<file path="src/rtl/uart_pkg.sv">
// Shared types and constants for the memory-mapped UART transmitter.
package uart_pkg;

  typedef enum logic [1:0] {
    ST_IDLE  = 2'd0,
    ST_START = 2'd1,
    ST_DATA  = 2'd2,
    ST_STOP  = 2'd3
  } tx_state_e;

  // Register offsets from BASE_ADDR
  localparam int unsigned REG_DATA   = 0;
  localparam int unsigned REG_STATUS = 1;

  // Status register bit positions
  localparam int unsigned STAT_FULL = 0;
  localparam int unsigned STAT_IDLE = 1;
  localparam int unsigned STAT_OVR  = 2;

endpackage

</file>
<file path="src/rtl/sync_fifo.sv">
// Single-clock FIFO with a registered occupancy count.
// Pushes while full and pops while empty are ignored.
module sync_fifo #(
  parameter int WIDTH = 8,
  parameter int DEPTH = 4
) (
  input  logic                     clk,
  input  logic                     rst,
  input  logic                     push,
  input  logic                     pop,
  input  logic [WIDTH-1:0]         wr_data,
  output logic [WIDTH-1:0]         rd_data,
  output logic                     full,
  output logic                     empty,
  output logic [$clog2(DEPTH):0]   count
);

  localparam int AW = $clog2(DEPTH);
  localparam logic [AW-1:0] PTR_ONE  = AW'(1);
  localparam logic [AW:0]   CNT_ONE  = (AW+1)'(1);
  localparam logic [AW:0]   CNT_FULL = (AW+1)'(DEPTH);

  logic [WIDTH-1:0] mem [DEPTH];
  logic [AW-1:0]    wr_ptr;
  logic [AW-1:0]    rd_ptr;
  logic             do_push;
  logic             do_pop;

  assign full    = (count == CNT_FULL);
  assign empty   = (count == '0);
  assign do_push = push && !full;
  assign do_pop  = pop && !empty;
  assign rd_data = mem[rd_ptr];

  // Storage array; contents need no reset since count gates every read.
  always_ff @(posedge clk) begin
    if (do_push) begin
      mem[wr_ptr] <= wr_data;
    end
  end

  // Pointers and occupancy; a simultaneous push and pop leaves count unchanged.
  always_ff @(posedge clk) begin
    if (rst) begin
      wr_ptr <= '0;
      rd_ptr <= '0;
      count  <= '0;
    end else begin
      if (do_push) wr_ptr <= wr_ptr + PTR_ONE;
      if (do_pop)  rd_ptr <= rd_ptr + PTR_ONE;
      case ({do_push, do_pop})
        2'b10:   count <= count + CNT_ONE;
        2'b01:   count <= count - CNT_ONE;
        default: count <= count;
      endcase
    end
  end

endmodule

</file>
<file path="src/rtl/uart_tx_mmio.sv">
// Memory-mapped 8N1 UART transmitter with a TX FIFO and a status register.
//
//   state    | meaning
//   ---------+---------------------------------------------------
//   ST_IDLE  | line high, waiting for the FIFO to hold a byte
//   ST_START | start bit (line low) for CLKS_PER_BIT cycles
//   ST_DATA  | 8 data bits, LSB first, CLKS_PER_BIT cycles each
//   ST_STOP  | stop bit (line high), then next byte or idle
module uart_tx_mmio
  import uart_pkg::*;
#(
  parameter logic [15:0] BASE_ADDR    = 16'h0F00,
  parameter int          CLKS_PER_BIT = 16,
  parameter int          FIFO_DEPTH   = 4
) (
  input  logic        i_clk,
  input  logic        i_rst,
  input  logic [15:0] i_addr,
  input  logic        i_rw,
  input  logic [7:0]  i_data,
  output logic [7:0]  o_data,
  output logic        o_tx,
  output logic        o_busy
);

  localparam int CW  = $clog2(CLKS_PER_BIT);
  localparam int FCW = $clog2(FIFO_DEPTH) + 1;
  localparam logic [CW-1:0] CNT_RELOAD = CW'(CLKS_PER_BIT - 1);
  localparam logic [CW-1:0] CNT_ONE    = CW'(1);
  localparam logic [15:0]   ADDR_DATA  = BASE_ADDR + 16'(REG_DATA);
  localparam logic [15:0]   ADDR_STAT  = BASE_ADDR + 16'(REG_STATUS);

  tx_state_e      state, state_nxt;
  logic [CW-1:0]  bit_cnt, cnt_nxt;
  logic [2:0]     bit_idx, idx_nxt;
  logic [7:0]     shreg, sh_nxt;
  logic           tx_nxt;
  logic           busy_nxt;
  logic           overrun;

  logic           wr_hit;
  logic           rd_stat_hit;
  logic           fifo_push;
  logic           fifo_pop;
  logic           fifo_full;
  logic           fifo_empty;
  logic [FCW-1:0] fifo_count;
  logic [7:0]     fifo_dout;
  logic [7:0]     status;

  assign wr_hit      = !i_rw && (i_addr == ADDR_DATA);
  assign rd_stat_hit =  i_rw && (i_addr == ADDR_STAT);
  // Full is the registered count, so a pop on the same edge does not rescue a write.
  assign fifo_push   = wr_hit && !fifo_full;

  sync_fifo #(
    .WIDTH (8),
    .DEPTH (FIFO_DEPTH)
  ) u_fifo (
    .clk     (i_clk),
    .rst     (i_rst),
    .push    (fifo_push),
    .pop     (fifo_pop),
    .wr_data (i_data),
    .rd_data (fifo_dout),
    .full    (fifo_full),
    .empty   (fifo_empty),
    .count   (fifo_count)
  );

  // Status word presented to the CPU.
  always_comb begin
    status            = 8'h00;
    status[STAT_FULL] = fifo_full;
    status[STAT_IDLE] = fifo_empty && (state == ST_IDLE);
    status[STAT_OVR]  = overrun;
  end

  assign o_data = rd_stat_hit ? status : 8'h00;

  // Sticky overrun: a dropped write wins over a clearing status read on the same edge.
  always_ff @(posedge i_clk) begin
    if (i_rst) begin
      overrun <= 1'b0;
    end else if (wr_hit && fifo_full) begin
      overrun <= 1'b1;
    end else if (rd_stat_hit) begin
      overrun <= 1'b0;
    end
  end

  // Next-state, bit timing, shifter and registered-output values.
  always_comb begin
    state_nxt = state;
    cnt_nxt   = bit_cnt;
    idx_nxt   = bit_idx;
    sh_nxt    = shreg;
    fifo_pop  = 1'b0;
    tx_nxt    = 1'b1;
    busy_nxt  = 1'b0;

    if (bit_cnt != '0) begin
      cnt_nxt = bit_cnt - CNT_ONE;
    end

    case (state)
      ST_IDLE: begin
        if (!fifo_empty) begin
          fifo_pop  = 1'b1;
          sh_nxt    = fifo_dout;
          state_nxt = ST_START;
        end
      end
      ST_START: begin
        if (bit_cnt == '0) begin
          state_nxt = ST_DATA;
        end
      end
      ST_DATA: begin
        if (bit_cnt == '0) begin
          if (bit_idx == 3'd7) begin
            state_nxt = ST_STOP;
          end else begin
            idx_nxt = bit_idx + 3'd1;
            cnt_nxt = CNT_RELOAD;
            sh_nxt  = {1'b0, shreg[7:1]};
          end
        end
      end
      ST_STOP: begin
        if (bit_cnt == '0) begin
          if (!fifo_empty) begin
            fifo_pop  = 1'b1;
            sh_nxt    = fifo_dout;
            state_nxt = ST_START;
          end else begin
            state_nxt = ST_IDLE;
          end
        end
      end
      default: state_nxt = ST_IDLE;
    endcase

    // Bit timer and index restart on every state change, including STOP -> START.
    if (state_nxt != state) begin
      cnt_nxt = CNT_RELOAD;
      idx_nxt = 3'd0;
    end

    case (state_nxt)
      ST_START: tx_nxt = 1'b0;
      ST_DATA:  tx_nxt = sh_nxt[0];
      default:  tx_nxt = 1'b1;
    endcase

    // Busy after this edge: a frame continues, or the FIFO still holds a byte.
    busy_nxt = (state_nxt != ST_IDLE) || fifo_push ||
               (fifo_count > {{(FCW-1){1'b0}}, fifo_pop});
  end

  // State register and registered line/busy outputs.
  always_ff @(posedge i_clk) begin
    if (i_rst) begin
      state   <= ST_IDLE;
      bit_cnt <= '0;
      bit_idx <= 3'd0;
      shreg   <= 8'h00;
      o_tx    <= 1'b1;
      o_busy  <= 1'b0;
    end else begin
      state   <= state_nxt;
      bit_cnt <= cnt_nxt;
      bit_idx <= idx_nxt;
      shreg   <= sh_nxt;
      o_tx    <= tx_nxt;
      o_busy  <= busy_nxt;
    end
  end

endmodule
</file>
<file path="config.mk">
export PLATFORM = asap7
export DESIGN_NAME = uart_tx_mmio
export DESIGN_NICKNAME = d
export VERILOG_FILES = /design/src/rtl/uart_pkg.sv /design/src/rtl/sync_fifo.sv /design/src/rtl/uart_tx_mmio.sv
export SDC_FILE = /design/constraint.sdc
export NUM_CORES = 1
export LEC_CHECK = 0
export BUFFER_PORTS_ARGS = -buffer_cell BUFx4_ASAP7_75t_R
export CAP_MARGIN = 25
export CORE_MARGIN = 1.5
export CORE_UTILIZATION = 46
export CORNER = TC
export DETAILED_ROUTE_END_ITERATION = 8
export MAX_ROUTING_LAYER = M5
export PLACE_DENSITY_LB_ADDON = 0.05
export SYNTH_ARGS = -nofsm -noshare
export SYNTH_HDL_FRONTEND = slang
export SYNTH_SLANG_ARGS = --single-unit
</file>
<file path="constraint.sdc">
# times in ps, capacitances in fF
create_clock -name i_clk -period 550 [get_ports i_clk]
set_input_delay 27.5 -clock i_clk [delete_from_list [all_inputs] [get_ports i_clk]]
set_output_delay 27.5 -clock i_clk [all_outputs]
set_load 10 [all_outputs]
</file>
<file path="asap7_excerpts/config.mk">
# Excerpt of asap7/config.mk
# A value set with ?= is a default, which the design's own settings replace.
export DONT_USE_CELLS          = *x1p*_ASAP7* *xp*_ASAP7*
export DONT_USE_CELLS          += SDF* ICG*
export PLACE_DENSITY ?= 0.60
export MIN_ROUTING_LAYER       ?= M2
export MIN_CLK_ROUTING_LAYER   ?= M4
export MAX_ROUTING_LAYER       ?= M7
</file>
<file path="asap7_excerpts/tech.lef">
# Excerpt of asap7/lef/asap7_tech_1x_201209.lef
LAYER M1
  TYPE ROUTING ;
  DIRECTION VERTICAL ;
  PITCH 0.036 ;
  WIDTH 0.018 ;
END M1
LAYER M2
  TYPE ROUTING ;
  DIRECTION HORIZONTAL ;
  WIDTH 0.018 ;
  PITCH 0.045 0.036 ;
END M2
LAYER M3
  TYPE ROUTING ;
  DIRECTION VERTICAL ;
  PITCH 0.036 ;
  WIDTH 0.018 ;
END M3
LAYER M4
  TYPE ROUTING ;
  DIRECTION HORIZONTAL ;
  PITCH 0.048 ;
  WIDTH 0.024 ;
END M4
LAYER M5
  TYPE ROUTING ;
  DIRECTION VERTICAL ;
  PITCH 0.048 ;
  WIDTH 0.024 ;
END M5
LAYER M6
  TYPE ROUTING ;
  DIRECTION HORIZONTAL ;
  PITCH 0.064 ;
  WIDTH 0.032 ;
END M6
LAYER M7
  TYPE ROUTING ;
  DIRECTION VERTICAL ;
  PITCH 0.064 ;
  WIDTH 0.032 ;
  TYPE ROUTING ;
  DIRECTION VERTICAL ;
END M7
# Excerpt of asap7/lef/asap7sc7p5t_28_R_1x_220121a.lef
SITE asap7sc7p5t
  CLASS CORE ;
  SIZE 0.054 BY 0.270 ;
END asap7sc7p5t
</file>
<file path="asap7_excerpts/setRC.tcl">
# Excerpt of asap7/setRC.tcl
# kohm/um and fF/um, for estimates until the routed wires are extracted.
set_layer_rc -layer M2 -resistance 4.62311E-02 -capacitance 1.84542E-01
set_layer_rc -layer M3 -resistance 3.63251E-02 -capacitance 1.53955E-01
set_layer_rc -layer M4 -resistance 2.03083E-02 -capacitance 1.89434E-01
set_layer_rc -layer M5 -resistance 1.93005E-02 -capacitance 1.71593E-01
set_layer_rc -layer M6 -resistance 1.18619E-02 -capacitance 1.76146E-01
set_layer_rc -layer M7 -resistance 1.25311E-02 -capacitance 1.47030E-01
set_wire_rc -signal -resistance 3.23151E-02 -capacitance 1.73323E-01
set_wire_rc -clock -resistance 5.13971E-02 -capacitance 1.44549E-01
</file>
<file path="asap7_excerpts/cells.lib">
/* Excerpt of the cell library that the flow read, with its values unchanged. Cells: for some kinds
   of gate, the type with the most instances after synthesis of run 1. It also covers part of the
   worst setup path after synthesis of run 1. Some of that path's arcs have their delay table, in
   full. Further tables are examples, with their first few index points only. All files have the
   units and conditions of the first. Other cells, attributes and tables are omitted. */
/* asap7/lib/NLDM/asap7sc7p5t_INVBUF_RVT_TT_nldm_220122.lib.gz */
library (asap7sc7p5t_INVBUF_RVT_TT_nldm_211120) {
  delay_model : table_lookup;
  capacitive_load_unit (1,ff);
  leakage_power_unit : "1pW";
  time_unit : "1ps";
  voltage_unit : "1V";
  input_threshold_pct_fall : 50;
  input_threshold_pct_rise : 50;
  nom_temperature : 25;
  nom_voltage : 0.7;
  output_threshold_pct_fall : 50;
  output_threshold_pct_rise : 50;
  slew_lower_threshold_pct_fall : 10;
  slew_lower_threshold_pct_rise : 10;
  slew_upper_threshold_pct_fall : 90;
  slew_upper_threshold_pct_rise : 90;
  operating_conditions (PVT_0P7V_25C) {
    process : 1;
    temperature : 25;
    voltage : 0.7;
  }
  lu_table_template (delay_template_7x7_x1) {
    variable_1 : input_net_transition;
    variable_2 : total_output_net_capacitance;
  }
  cell (BUFx6f_ASAP7_75t_R) {
    area : 0.1458;
    pin (Y) {
      direction : output;
      function : "A";
      timing () {
        related_pin : "A";
        timing_sense : positive_unate;
        timing_type : combinational;
        cell_fall (delay_template_7x7_x1) {
          index_1 ("5, 10, 20, 40, 80, 160, 320");
          index_2 ("2.88, 5.76, 11.52, 23.04, 46.08, 92.16, 184.32");
          values ( \
            "15.8558, 18.1043, 21.8641, 28.5753, 41.4033, 66.7055, 117.228", \
            "17.6858, 19.9362, 23.7036, 30.4251, 43.2495, 68.5685, 119.083", \
            "21.2604, 23.4789, 27.2467, 33.9522, 46.7578, 72.028, 122.543", \
            "27.2737, 29.6023, 33.501, 40.2615, 53.0502, 78.4474, 128.971", \
            "35.5785, 38.1133, 42.1747, 49.1103, 61.9839, 87.2891, 137.748", \
            "46.8189, 49.6562, 54.0969, 61.3466, 74.2953, 99.6163, 150.213", \
            "62.2754, 65.5446, 70.569, 78.3292, 91.6669, 116.761, 167" \
          );
        }
      }
    }
    pin (A) {
      direction : input;
      capacitance : 1.20287;
    }
  }
}
/* asap7/lib/NLDM/asap7sc7p5t_OA_RVT_TT_nldm_211120.lib.gz */
library (asap7sc7p5t_OA_RVT_TT_nldm_211120) {
  cell (OA21x2_ASAP7_75t_R) {
    area : 0.10206;
    leakage_power () {
      value : 177.822;
    }
    pin (Y) {
      direction : output;
      function : "(A1 * B) + (A2 * B)";
    }
    pin (A1) {
      direction : input;
      capacitance : 0.554684;
    }
    pin (A2) {
      direction : input;
      capacitance : 0.584891;
    }
    pin (B) {
      direction : input;
      capacitance : 0.572654;
    }
  }
}
/* asap7/lib/NLDM/asap7sc7p5t_SEQ_RVT_TT_nldm_220123.lib */
library (asap7sc7p5t_SEQ_RVT_TT_nldm_220123) {
  power_lut_template (passive_power_template_7x1) {
    variable_1 : input_transition_time;
  }
  cell (DFFHQNx1_ASAP7_75t_R) {
    area : 0.2916;
    leakage_power () {
      value : 229.737;
    }
    pin (QN) {
      direction : output;
      function : "IQN";
    }
    pin (CLK) {
      direction : input;
      capacitance : 0.474736;
      internal_power () {
        when : "(!D * !QN)";
        fall_power (passive_power_template_7x1) {
          index_1 ("5, 10, 20");
          values ( \
            "0.573837, 0.570405, 0.564506" \
          );
        }
      }
    }
    pin (D) {
      direction : input;
      capacitance : 0.558822;
    }
    ff (IQN,IQNN) {
      clocked_on : "CLK";
      next_state : "!D";
    }
  }
}
/* asap7/lib/NLDM/asap7sc7p5t_SIMPLE_RVT_TT_nldm_211120.lib.gz */
library (asap7sc7p5t_SIMPLE_RVT_TT_nldm_211120) {
  lu_table_template (delay_template_7x7_x1) {
    variable_1 : input_net_transition;
    variable_2 : total_output_net_capacitance;
  }
  cell (NAND2x1_ASAP7_75t_R) {
    area : 0.08748;
    leakage_power () {
      value : 91.2355;
    }
    pin (Y) {
      direction : output;
      function : "(!A) + (!B)";
    }
    pin (A) {
      direction : input;
      capacitance : 0.990183;
    }
    pin (B) {
      direction : input;
      capacitance : 0.990331;
    }
  }
  cell (OR5x1_ASAP7_75t_R) {
    area : 0.11664;
    pin (Y) {
      direction : output;
      function : "(A) + (B) + (C) + (D) + (E)";
      timing () {
        related_pin : "E";
        timing_sense : positive_unate;
        timing_type : combinational;
        cell_fall (delay_template_7x7_x1) {
          index_1 ("5, 10, 20, 40, 80, 160, 320");
          index_2 ("0.72, 1.44, 2.88, 5.76, 11.52, 23.04, 46.08");
          values ( \
            "45.4282, 49.9858, 57.2298, 69.0952, 89.6148, 127.793, 202.651", \
            "46.5301, 51.051, 58.3369, 70.1981, 90.7104, 128.885, 203.747", \
            "48.4148, 52.9409, 60.2208, 72.0801, 92.6114, 130.787, 205.631", \
            "51.6454, 56.1852, 63.4548, 75.3126, 95.836, 134.026, 208.878", \
            "56.4926, 61.1164, 68.4875, 80.4544, 101.062, 139.182, 214.048", \
            "62.7173, 67.5539, 75.1443, 87.3886, 108.389, 146.953, 221.826", \
            "71.0968, 76.2651, 84.3625, 97.1768, 118.579, 157.382, 232.573" \
          );
        }
      }
    }
    pin (A) {
      direction : input;
      capacitance : 0.516661;
    }
    pin (B) {
      direction : input;
      capacitance : 0.469667;
    }
    pin (C) {
      direction : input;
      capacitance : 0.468006;
    }
    pin (D) {
      direction : input;
      capacitance : 0.468636;
    }
    pin (E) {
      direction : input;
      capacitance : 0.505944;
    }
  }
}
</file>
== Word-level counts from Yosys, hierarchy flattened ==
Memory sizes are Yosys's and may differ from the RTL's. A register that Yosys moved wholly into a read port is not among the register bits.
Index checks and enable logic that the tools add are counted.

* Div/mod/pow operators: 0
* Multiply operators: 0
* Magnitude comparators: 1
* Muxes and demuxes: 29
* Bitwise gates (word level): 1
* Reduce and logical (&&, ||, !) cells: 23
* $add $sub $neg: 6
* Shifts and indexed selects: 0
* Eq/ne operators: 15

{| class="wikitable"
|+ Operators by type and width
! kind !! count
|-
| $eq A16 B12 Y1 const B || 2
|-
| $mux W8 || 4
|-
| $pmux W8 S3 || 1
|-
| $mux W4 || 5
|-
| $mux W2 || 7
|-
| $eq A2 B2 Y1 const B || 4
|-
| $pmux W2 S4 || 1
|-
| $logic_and A1 B1 Y1 || 7
|-
| $mux W1 || 7
|-
| $add A3 B1 Y3 const B || 2
|-
| $eq A2 B1 Y1 const B || 3
|-
| $eq A3 B3 Y1 const B || 2
|-
| $ne A2 B2 Y1 const B || 3
|-
| $pmux W3 S2 || 1
|-
| $reduce_bool A2 Y1 || 3
|-
| $add A2 B1 Y2 const B || 2
|-
| $logic_not A4 Y1 || 1
|-
| $pmux W1 S2 || 2
|-
| $reduce_and A4 Y1 || 1
|-
| $reduce_bool A4 Y1 || 1
|-
| $sub A4 B1 Y4 const B || 1
|-
| $gt A3 B1 Y1 || 1
|-
| $logic_not A1 Y1 || 3
|-
| $logic_not A3 Y1 || 1
|-
| 9 further kinds || 10
|}

* RAM bits: 32
* Word-level logic and storage cells: 87
* Bits of input ports: 27
* Latch bits: 0
* Register bits after elaboration: 27
* Bits in read-only memories: 0
* Memories kept: 1
* Output and inout bits: 10

{| class="wikitable"
|+ Memories
! name !! depth !! width !! read ports !! clocked after memory_dff !! wr ports !! RTL line !! text
|-
| u_fifo.mem || 4 || 8 || 1 || 1 || 1 || sync_fifo.sv:23 || <nowiki>logic [WIDTH-1:0] mem [DEPTH];</nowiki>
|}

== Longest topological paths before layout ==
Gate-level depths: netlist of run 1.

* Depth after elaboration: 7
* Mapped depth: 8
* Depth with buffers taken out: 5

== Modules after synthesis ==
Synthesis of run 1 repeated with hierarchy kept, for this count alone.

* Cell total of the unflattened synthesis: 396
* Area, all modules: 48.537 µm²

{| class="wikitable"
|+ Modules (own cells, without submodules)
! module !! seq. area each (µm²) !! cells an instance !! area an instance (µm²) !! instances
|-
| sync_fifo || 11.956 || 230 || 29.247 || 1
|-
| uart_tx_mmio || 5.832 || 166 || 19.289 || 1
|}

== Worst setup path after synthesis of run 1 ==
OpenSTA, ideal clock, no wires.

* Path type: register to register
* From: reg bit_cnt[0]
* To: reg u_fifo.count[1]
* Data required time: 544.3 ps
* Slack: 262.2 ps
* Data arrival time: 282.1 ps
* Stages on the path, launching flop included: 8
* Buffers on the path: 2
* Setup time: 5.7 ps
* Period minus slack after synthesis: 287.8 ps
* Path through: DFFHQNx1 AND4x1 BUFx6f OA211x2 BUFx4f OR5x1 OA211x2 AO21x2

* Longest elaborated chain between the ends: 6
* Elaborated cells between the ends (all ways): 8
* Classes of those cells: eq/ne: 2; mux: 3; reduce/logical: 3

{| class="wikitable"
|+ RTL lines
! item !! RTL line !! text
|-
| start, declared || uart_tx_mmio.sv:34 || <nowiki>logic [CW-1:0] bit_cnt, cnt_nxt;</nowiki>
|-
| start signal, assigned || uart_tx_mmio.sv:172 || <nowiki>bit_cnt <= cnt_nxt;</nowiki>
|-
| $logic_not A4 Y1 (*) || uart_tx_mmio.sv:131 || <nowiki>if (bit_cnt == '0) begin</nowiki>
|-
| $mux W1 (*) || uart_tx_mmio.sv:131 ||
|-
| $pmux W1 S2 (*) || uart_tx_mmio.sv:106 || <nowiki>case (state)</nowiki>
|-
| $logic_and A1 B1 Y1 (*) || sync_fifo.sv:32 || <nowiki>assign do_pop = pop && !empty;</nowiki>
|-
| $eq A2 B1 Y1 / $eq A2 B2 Y1 (equally long branches) || sync_fifo.sv:51 || <nowiki>case ({do_push, do_pop})</nowiki>
|-
| $pmux W3 S2 / $reduce_bool A2 Y1 (equally long branches) || n/a ||
|-
| end signal, assigned || sync_fifo.sv:52 || <nowiki>2'b10: count <= count + CNT_ONE;</nowiki>
|-
| end signal, assigned || sync_fifo.sv:53 || <nowiki>2'b01: count <= count - CNT_ONE;</nowiki>
|-
| end signal, assigned || sync_fifo.sv:54 || <nowiki>default: count <= count;</nowiki>
|-
| end, declared || sync_fifo.sv:15 || <nowiki>output logic [$clog2(DEPTH):0] count</nowiki>
|}

Mark *: on every way between the ends. The rest lies on a longest branch, timed or not.
A chain may end at the register's enable or synchronous reset.

== Worst setup path in the final report of run 1 ==
* From: reg u_fifo.count[0]
* To: out o_data[1]

* Longest elaborated chain between the ends: 3

{| class="wikitable"
|+ RTL lines
! item !! RTL line !! text
|-
| $logic_not A3 Y1 || sync_fifo.sv:30 || <nowiki>assign empty = (count == '0);</nowiki>
|-
| $logic_and A1 B1 Y1 || uart_tx_mmio.sv:75 || <nowiki>status[STAT_IDLE] = fifo_empty && (state == ST_IDLE);</nowiki>
|-
| $mux W3 || uart_tx_mmio.sv:79 || <nowiki>assign o_data = rd_stat_hit ? status : 8'h00;</nowiki>
|-
| end, declared || uart_tx_mmio.sv:21 || <nowiki>output logic [7:0] o_data,</nowiki>
|}

No other way between the ends.

== The excerpt's cells in the synthesized netlist of run 1 ==
{| class="wikitable"
|+ Cells by type
! cell type !! count !! area (µm²)
|-
| NAND2x1 || 70 || 6.124
|-
| DFFHQNx1 || 61 || 17.788
|-
| OA21x2 || 36 || 3.674
|-
| BUFx6f || 8 || 1.166
|-
| OR5x1 || 7 || 0.816
|-
| other types (29) || 185 || 17.788
|-
| total || 367 || 47.356
|}

== Worst setup path after synthesis of run 1, arc by arc ==
OpenSTA, ideal clock, no wires.

* Path type: register to register
* Clock arrival at the launching flip-flop: 0.0 ps

{| class="wikitable"
|+ Arc by arc
! cell type !! pins !! edge in and out !! input transition (ps) !! fanout !! load capacitance (fF) !! arc delay (ps) !! arrival at the output (ps)
|-
| DFFHQNx1 || CLK to QN || rise to fall || 0.0 || 6 || 4.15 || 62.7 || 62.7
|-
| AND4x1 || A to Y || fall to fall || 43.0 || 1 || 1.20 || 26.3 || 89.0
|-
| BUFx6f || A to Y || fall to fall || 12.3 || 9 || 5.38 || 20.5 || 109.4
|-
| OA211x2 || A2 to Y || fall to fall || 10.8 || 1 || 1.00 || 31.9 || 141.4
|-
| BUFx4f || A to Y || fall to fall || 14.1 || 7 || 5.77 || 23.8 || 165.2
|-
| OR5x1 || E to Y || fall to fall || 14.4 || 2 || 1.64 || 52.9 || 218.0
|-
| OA211x2 || B to Y || fall to fall || 23.1 || 1 || 0.57 || 38.9 || 256.9
|-
| AO21x2 || B to Y || fall to fall || 12.6 || 1 || 0.56 || 25.2 || 282.1
|}

* Data arrival time: 282.1 ps
* Data required time: 544.3 ps
* Slack: 262.2 ps

==> results.cfg, run 1 <==
[sta]
tightestPinTransition_ps = 243
fin_setup_tns_ps = 0
finalMaxSlewViolations = 0
slew_headroom_pct = 24.0
setup_viol = 0
rsz0062_at_grt = no
hold_viol = 0
min_period_ps = 367
clock_skew_ps = 6.15
fmax_mhz = 2730
period_share_pct = 66.7

[routing]
avgViaCountPerCell = 6.39
wl_m4_um = 36
detailroute.via_count = 3030
antenna_left = 0
drc_errors = 0
wl_m3_um = 359
wl_m2_um = 367
drt_wl_total_um = 796
detail_route.wl_per_cell_um = 1.68
drt_iter0_drc = 61
drtPass1Iterations = 4

[grt]
grt_pass1_wl_um = 1310
gr-usage-m3_pct = 10.8
grt_start_max_net_pins = 30
busiest_layer = M2
grt_pass1_vias = 2905
overflow = 0
grtUsagem2_pct = 13.0
grtUsageTotal_pct = 7.43
use_m4_pct = 1.89

[logic_synthesis]
synth_comb_area_leader = simple AND/OR/NAND/NOR gates
ys_warn_count = 1
synth.top_cell.area_share_pct = 37.6
seq_area_frac_synth_pct = 37.6
synth-simple-area-share_pct = 28.1
synth.largest_area_cell = DFFHQNx1
synth_adder_area_share_pct = 0
synth_area_per_cell_um2 = 0.129
yosys_most_used_dff = DFFHQNx1
yosys_register_bits = 61
yosysUniqueCellTypes = 34
synth_compound_area_share_pct = 21.3
yosys.area_share.xor_xnor_pct = 2.06
synth_area_leaders = DFFHQNx1 38%, NAND2x1 13%, OA21x2 7.8%
async_reset_ff_share_pct = 0
post_synth_inst_count = 367
synth_area_um2 = 47.4

[power_and_ir_drop]
power.density_nw_per_um2 = 8320
ir_drop_uv = 3150
leakage_nw = 47.5

[finish]
nets = 422
layout_common_cells = 70 x NAND2x1, 61 x DFFHQNx1, 36 x INVx1, 36 x OA21x2, 31 x BUFx4
area_growth_pct = 8.96
antenna_cells = 0
layout.cells.most_common = NAND2x1
final_design_area_no_fill_um2 = 51.6
n_fill_cell = 576
layout-drive-gt1-share_pct = 34.8

[place]
io_buffer_count = 31
placed_cell_area_um2 = 49.4
gp_congestion = 0.517
hpwl_um = 566

[worst_setup_path]
crit_start = u_fifo.count[0]$_SDFFE_PP0P_
worstPathRequired_ps = 523
r2r_start = u_fifo.count[0]$_SDFFE_PP0P_
worstPathMaxFanout = 18
start_kind = register
worstPathArrival_ps = 339
path_class = reg -> out
reg2reg_slack_ps = 214
crit_path_end_kind = output port

[clock_network]
cts_setup_buffers = 0
cts_root_buffer = BUFx2
cts_max_path_buffers = 2
insertion_delay_ps = 63
cts_inserted_buffers = 9
cts.sinks = 61
cts.htree.levels = 3
cts_tree = done
clk_pin_slew_ps = 34

[status]
run_status = finished clean

[die]
dieArea_um2 = 173
row_count = 37
initial_core_util_pct = 46.9
die_w_um = 13.1
ios = 37
core_um2 = 101
fp.dieH_um = 13.1

[hold_path]
hold_path.class = in -> reg
hold_start = i_data[5]

[flow_run]
max_cap_viol_count = 0
## registers in the layout, indices dropped and copies added, names as in the netlist, 2 cells and up, named ones only
register,flops
bit_idx,3
u_fifo.count,3
shreg,8
bit_cnt,4
u_fifo.mem,32
u_fifo.rd_ptr,2
state,2
u_fifo.wr_ptr,2
## metrics by stage
stage	total power [mW]	hold slack [ps]	setup slack, ps	instances	utilization (%)
floorplan	0.335	38.3	262	371	-
finish	0.429	8.77	183	474	51.1
CTS	0.432	6.99	177	474	51.1
global route	0.445	2.88	162	474	51.1
global placement	0.346	58.0	213	448	48.9
detailed placement	0.346	58.1	209	448	48.9
## synthesized netlist by cell type, types with 3 or more instances
cell type and count:
BUFx6f 8, AND3x1 12, OAI21x1 7, AO21x1 10, NOR2x1 9, OR3x1 13
DFFHQNx1 61, AO32x1 6, AND4x1 5, XNOR2x2 4, AOI21x1 4, OA211x2 25
AND2x2 7, INVx1 36, OR4x1 7, OR2x2 4, OA21x2 36, NAND2x1 70
OR5x1 7, NOR3x1 4, BUFx12f 4, BUFx4f 3, BUFx2 14
## area by class of cell
class | count | area, µm² | share of cell area (%)
Multi-Input combinational cell | 240 | 24.4 | 47.2
Sequential cell | 61 | 17.8 | 34.5
Timing Repair Buffer | 42 | 3.98 | 7.71
Tap cell | 74 | 2.16 | 4.18
Inverter | 36 | 1.57 | 3.05
Clock buffer | 14 | 1.37 | 2.66
Tie cell | 5 | 0.219 | 0.424
Clock inverter | 2 | 0.146 | 0.283
## metal layers
| layer | vias to the layer above | part of all wire (%) |
|---|---|---|
| M5 | 0 | 4.1 |
| M6 | 0 | 0 |
| M3 | 93 | 45 |
| M1 | 1297 | - |
| M7 | - | 0 |
| M2 | 1604 | 46 |
| M4 | 36 | 4.5 |
## power breakdown
part           switching, mW  internal, mW
clock                 0.0477        0.0412
sequential            0.0225         0.159
combinational         0.0774        0.0819
total                  0.148         0.282
## cells by family after synthesis
group           after synthesis
buf+inv                      65
xor+xnor                      6
compound gates               92
flops                        61
simple gates                142
other cells                   1
## repair_timing
action,4_1_cts,5_1_grt
hold buffers,10,0
endpoints found under the setup margin,0,0
gates resized for setup,0,0
hold endpoints to repair,43,0
## final timing paths
path                                                   end  cells past startpoint
worst max-delay path                             o_data[1]                      3
worst min-delay path            u_fifo.mem[1][5]$_DFFE_PP_                      3
worst max register to register  u_fifo.mem[3][4]$_DFFE_PP_                      5
worst min register to register     bit_idx[2]$_SDFFE_PP0P_                      1
## worst max-delay path: stages (launching register included)
cell      delay (ps)
DFFHQNx1          91
AND3x1           105
AND3x1            44
BUFx4             35
Power figures use the tool's default switching activity.
==> run 2: changes to the inputs <==
==> constraint.sdc (replaced) <==
# times in ps, capacitances in fF
create_clock -name i_clk -period 370 [get_ports i_clk]
set_input_delay 18.5 -clock i_clk [delete_from_list [all_inputs] [get_ports i_clk]]
set_output_delay 18.5 -clock i_clk [all_outputs]
set_load 10 [all_outputs]
==> run 2 against run 1 <==
  * Critical path type is now reg -> reg
  * Register-to-register slack worse by 160 ps
  * Critical endpoint is now shreg[7]$_SDFFE_PP0P_
  * Clock power up 91%
  * Clock-buffer cell count up 2
  * Wire length up 2.9%
==> results.cfg, run 2 (synthesis gave the netlist of run 1 again) <==
[power_and_ir_drop]
ir_drop_uv = 5290
p_total_uw = 682
leakage_nw = 50.6
power.density_nw_per_um2 = 12700

[die]
dieArea_um2 = 173
row_count = 37
die_w_um = 13.1
fp.dieH_um = 13.1
initial_core_util_pct = 46.9
ios = 37
core_um2 = 101

[worst_setup_path]
cpPeakStageDelay_ps = 77
crit_top_cell = AND4x1
ff2ff_path_depth = 5
worstPathArrival_ps = 372
worstPathRequired_ps = 430
worstPathMaxFanout = 14
path_class = reg -> reg
path_cells = AND4x1, NOR2x1, OR3x1, OR4x1, AND4x1
slowest_stage = DFFHQNx1
start_kind = register
crit_path_end_kind = register

[routing]
drtPass1Iterations = 2
drc_errors = 0
antenna_left = 0
drt_iter0_drc = 39
detail_route.wl_per_cell_um = 1.65
detailroute.via_count = 3172
avgViaCountPerCell = 6.40
drt_wl_total_um = 819

[sta]
min_period_ps = 312
tightestPinTransition_ps = 112
fmax_mhz = 3210
clock_skew_ps = 6.11
hold_viol = 0
period_share_pct = 84.3
finalMaxSlewViolations = 0
fin_setup_tns_ps = 0
setup_viol = 0
rsz0062_at_grt = no
slew_headroom_pct = 65.0

[hold_path]
hold_path.class = in -> reg
holdPathStages = 4

[clock_network]
clk_pin_slew_ps = 34
cts_max_path_buffers = 2
insertion_delay_ps = 63
cts_tree = done
cts_inserted_buffers = 9
cts_root_buffer = BUFx2
cts-resized-gates = 0
cts.htree.levels = 3
cts.sinks = 61

[finish]
layout-drive-gt1-share_pct = 38.2
top_register = u_fifo.mem
multiInputGateArea_um2 = 24.4
area_growth_pct = 13.6
top_regs = u_fifo.mem: 32 flops, shreg: 8 flops, bit_cnt: 4 flops
seq_area_um2 = 17.8
nets = 444
antenna_cells = 0
n_fill_cell = 547
layout.cells.most_common = NAND2x1
largest_reg_flops = 32
layout_common_cells = 70 x NAND2x1, 61 x DFFHQNx1, 36 x INVx1, 36 x OA21x2, 36 x BUFx2

[place]
io_buffer_count = 31
hpwl_um = 560
gp_congestion = 0.517

[status]
run_status = finished clean

[grt]
grtUsageTotal_pct = 7.73
grt_pass1_wl_um = 1380
grt_pass1_vias = 3029
overflow = 0
grt_start_max_net_pins = 33

[flow_run]
max_cap_viol_count = 0
-- run 2: cell types whose count changed in the layout (fill, tap and decap cells not counted) --
cell / before / now
BUFx10: 2 / 3
INVx3: 2 / 0
BUFx2: 20 / 36
BUFx24: 0 / 1
BUFx3: 1 / 7
-- run 2: final cells by class --
type / instances / area share [%]
multi-input combinational: 240 / 45.3
tap: 74 / 4.01
sequential: 61 / 33.1
timing repair buffer: 64 / 10.5
inverter: 36 / 2.93
clock buffer: 16 / 3.74
tie: 5 / 0.407
-- run 2: what timing repair did --
item	4_1_cts	5_1_grt
hold buffers	25	1
endpoints found under the hold margin	44	4
setup buffers	0	0
-- run 2: final timing paths --
| path | startpoint | end | slack [ps] |
|---|---|---|---|
| max reg2reg | bit_cnt[0]$_SDFF_PP0_ | shreg[7]$_SDFFE_PP0P_ | 58 |
| min reg2reg | bit_idx[2]$_SDFFE_PP0P_ | bit_idx[2]$_SDFFE_PP0P_ | 58 |
| max | bit_cnt[0]$_SDFF_PP0_ | shreg[7]$_SDFFE_PP0P_ | 58 |
| min | i_rw | overrun$_SDFFE_PP0P_ | 5 |
-- run 2: per-layer routing --
| metal | wire, µm | track usage [%] | share of wire (%) |
|---|---|---|---|
| M3 | 393 | 11.7 | 48 |
| M6 | 0 | - | 0 |
| M7 | 0 | - | 0 |
| M4 | 37 | 1.53 | 4.5 |
| M2 | 357 | 13.3 | 44 |
| M5 | 30 | 2.34 | 3.7 |
-- run 2: power by group --
part           total (mW)  internal (mW)  switching [mW]
Combinational       0.251          0.126           0.124
Clock               0.170         0.0971          0.0725
Sequential          0.262          0.236          0.0260
-- run 2: metrics by stage --
stage	cell area (µm²)	hold slack, ps	std cells	util [%]	worst slack (ps)
2_1_floorplan	47.5	29.3	371	-	82.2
3_3_place_gp	49.9	55.0	454	49.4	68.4
3_5_place_dp	49.9	55.4	454	49.4	65.8
4_1_cts	53.7	0.161	495	53.2	57.3
5_1_grt	53.8	3.52	496	53.3	46.7
6_report	53.8	5.18	496	53.3	58.0
-- run 2: worst max-delay path: cells and delay by family (launching register included) --
family / cells / cell delay (ps)
flip-flops: 1 / 77
AND/OR/NAND/NOR: 5 / 230
==> run 3: changes to the inputs <==
==> constraint.sdc (replaced) <==
# times in ps, capacitances in fF
create_clock -name i_clk -period 320 [get_ports i_clk]
set_input_delay 16 -clock i_clk [delete_from_list [all_inputs] [get_ports i_clk]]
set_output_delay 16 -clock i_clk [all_outputs]
set_load 10 [all_outputs]
==> run 3 against run 2 <==
  * Hold slack better by 7.3 ps
  * Worst setup slack worse by 34 ps
  * Clock skew down 0.58 ps
  * Register-to-register slack worse by 34 ps
  * Sequential share of layout area up 0.23 points
  * Wire length down 1.7%
  * Sequential power up 13%
  * Critical path depth unchanged
  * Flip-flop and latch count unchanged
  * First-iteration DRC count up 51%
  * Critical path type unchanged
  * Critical endpoint unchanged
==> results.cfg, run 3 (synthesis gave the netlist of run 1 again) <==
[sta]
fmax_mhz = 3380
hold_ws_ps = 12.5
period_share_pct = 92.6
setup_viol = 0
tightestPinTransition_ps = 112
min_period_ps = 296
clock_skew_ps = 5.53
fin_setup_tns_ps = 0
finalMaxSlewViolations = 0
slew_headroom_pct = 65.0
hold_viol = 0
rsz0062_at_grt = no

[finish]
layout.cells.most_common = NAND2x1
largest_reg_flops = 32
layout-drive-gt1-share_pct = 38.3
top_regs = u_fifo.mem: 32 flops, shreg: 8 flops, bit_cnt: 4 flops
top_register = u_fifo.mem
n_fill_cell = 556
multiInputGateArea_um2 = 24.4
seq_area_um2 = 17.8
area_growth_pct = 12.8
antenna_cells = 0
layout_common_cells = 70 x NAND2x1, 61 x DFFHQNx1, 36 x INVx1, 36 x OA21x2, 33 x BUFx2
nets = 446

[worst_setup_path]
r2r_start = bit_cnt[3]$_SDFF_PP0_
worstPathRequired_ps = 378
slowest_stage = OR3x1
path_cells = AND4x1, NOR2x1, OR3x1, OR4x1, AND4x1
start_kind = register
reg2reg_slack_ps = 24
crit_path_end_kind = register
path_class = reg -> reg
r2r_end = shreg[7]$_SDFFE_PP0P_
worstPathArrival_ps = 354
crit_top_cell = AND4x1
ff2ff_path_depth = 5
worstPathMaxFanout = 14
cpPeakStageDelay_ps = 71

[clock_network]
cts_tree = done
ctsHoldBuffers = 22
cts_inserted_buffers = 9
cts-resized-gates = 0
cts_setup_buffers = 0
insertion_delay_ps = 62
clk_pin_slew_ps = 30
cts.sinks = 61
cts_max_path_buffers = 2
cts_root_buffer = BUFx2
cts.htree.levels = 3

[power_and_ir_drop]
ir_drop_uv = 5220
leakage_nw = 50.4
intPower_uw = 490
p_clk_share_pct = 19.0
seq_power_share_pct = 39.8
p_sw_share_pct = 33.9
p_comb_share_pct = 41.2
power.density_nw_per_um2 = 13900
p_switching_uw = 252

[hold_path]
hold_path.class = in -> reg
hold_start = i_rst
holdPathStages = 4
holdPathEnd = bit_cnt[2]$_SDFF_PP0_

[place]
io_buffer_count = 31
hpwl_um = 563
gp_congestion = 0.526

[routing]
detail_route.wl_per_cell_um = 1.62
drc_errors = 0
detailroute.via_count = 3175
drt_iter0_drc = 59
avgViaCountPerCell = 6.39
drtPass1Iterations = 3
drt_wl_total_um = 805
antenna_left = 0

[die]
fp.dieH_um = 13.1
ios = 37
dieArea_um2 = 173
initial_core_util_pct = 46.9
row_count = 37
core_um2 = 101
die_w_um = 13.1

[grt]
grt_start_max_net_pins = 33
overflow = 0
grt_pass1_wl_um = 1350
grtUsageTotal_pct = 7.65
grt_pass1_vias = 2958

[status]
run_status = finished clean

[flow_run]
max_cap_viol_count = 0
==> run 3: cell count changes in the layout (fill, tap and decap cells not counted) <==
cell	change
BUFx2	-3
BUFx4f	+1
BUFx6f	+1
BUFx3	+5
BUFx10	-2
BUFx24	-1
==> run 3: power by group through the flow <==
stage	Sequential, mW	Clock [mW]	Combinational, mW
after floorplan	0.305	0	0.271
final	0.295	0.141	0.306
after global routing	0.297	0.151	0.322
after global placement	0.305	0	0.302
after detailed placement	0.305	0	0.303
after CTS	0.295	0.144	0.308
==> run 3: area by class of cell <==
cell class | instances | share of cell area [%]
Clock buffer | 15 | 2.54
Inverter | 36 | 2.95
Multi-Input combinational cell | 240 | 45.6
Sequential cell | 61 | 33.3
Tap cell | 74 | 4.04
Tie cell | 5 | 0.409
Timing Repair Buffer | 66 | 11.2
==> run 3: layer usage <==
metal | global-route usage, % | part of all wire, % | wire (µm)
M7 | - | 0 | 0
M6 | - | 0 | 0
M5 | 3.03 | 4.8 | 39
M4 | 1.40 | 4.0 | 32
M3 | 10.8 | 46 | 373
M2 | 13.7 | 45 | 360
==> run 3: how the worst max path moves through the flow <==
stage,cells after the start,end,from
floorplan,7,u_fifo.count[1]$_SDFFE_PP0P_,bit_cnt[0]$_SDFF_PP0_
global placement,5,u_fifo.count[1]$_SDFFE_PP0P_,u_fifo.count[1]$_SDFFE_PP0P_
detailed placement,5,u_fifo.count[1]$_SDFFE_PP0P_,u_fifo.count[1]$_SDFFE_PP0P_
CTS,4,o_data[1],u_fifo.count[1]$_SDFFE_PP0P_
global route,5,o_data[1],u_fifo.count[2]$_SDFFE_PP0P_
finish,5,shreg[7]$_SDFFE_PP0P_,bit_cnt[3]$_SDFF_PP0_
==> run 3: worst max-delay path: cells and delay by family, from the launching register on <==
family	cells	cell delay, ps
DFF	1	68
and+or+nand+nor	5	222
==> run 3: per-stage QoR <==
step / area, µm² / utilization [%] / worst slack (ps) / power [mW] / instances
2_1_floorplan: 47.5 / - / 32.2 / 0.576 / 371
3_3_place_gp: 50.5 / 50.0 / 28.8 / 0.607 / 460
3_5_place_dp: 50.5 / 50.0 / 28.0 / 0.608 / 460
4_1_cts: 53.4 / 53.0 / 22.3 / 0.748 / 497
5_1_grt: 53.4 / 53.0 / 12.9 / 0.770 / 497
6_report: 53.4 / 53.0 / 23.8 / 0.742 / 497
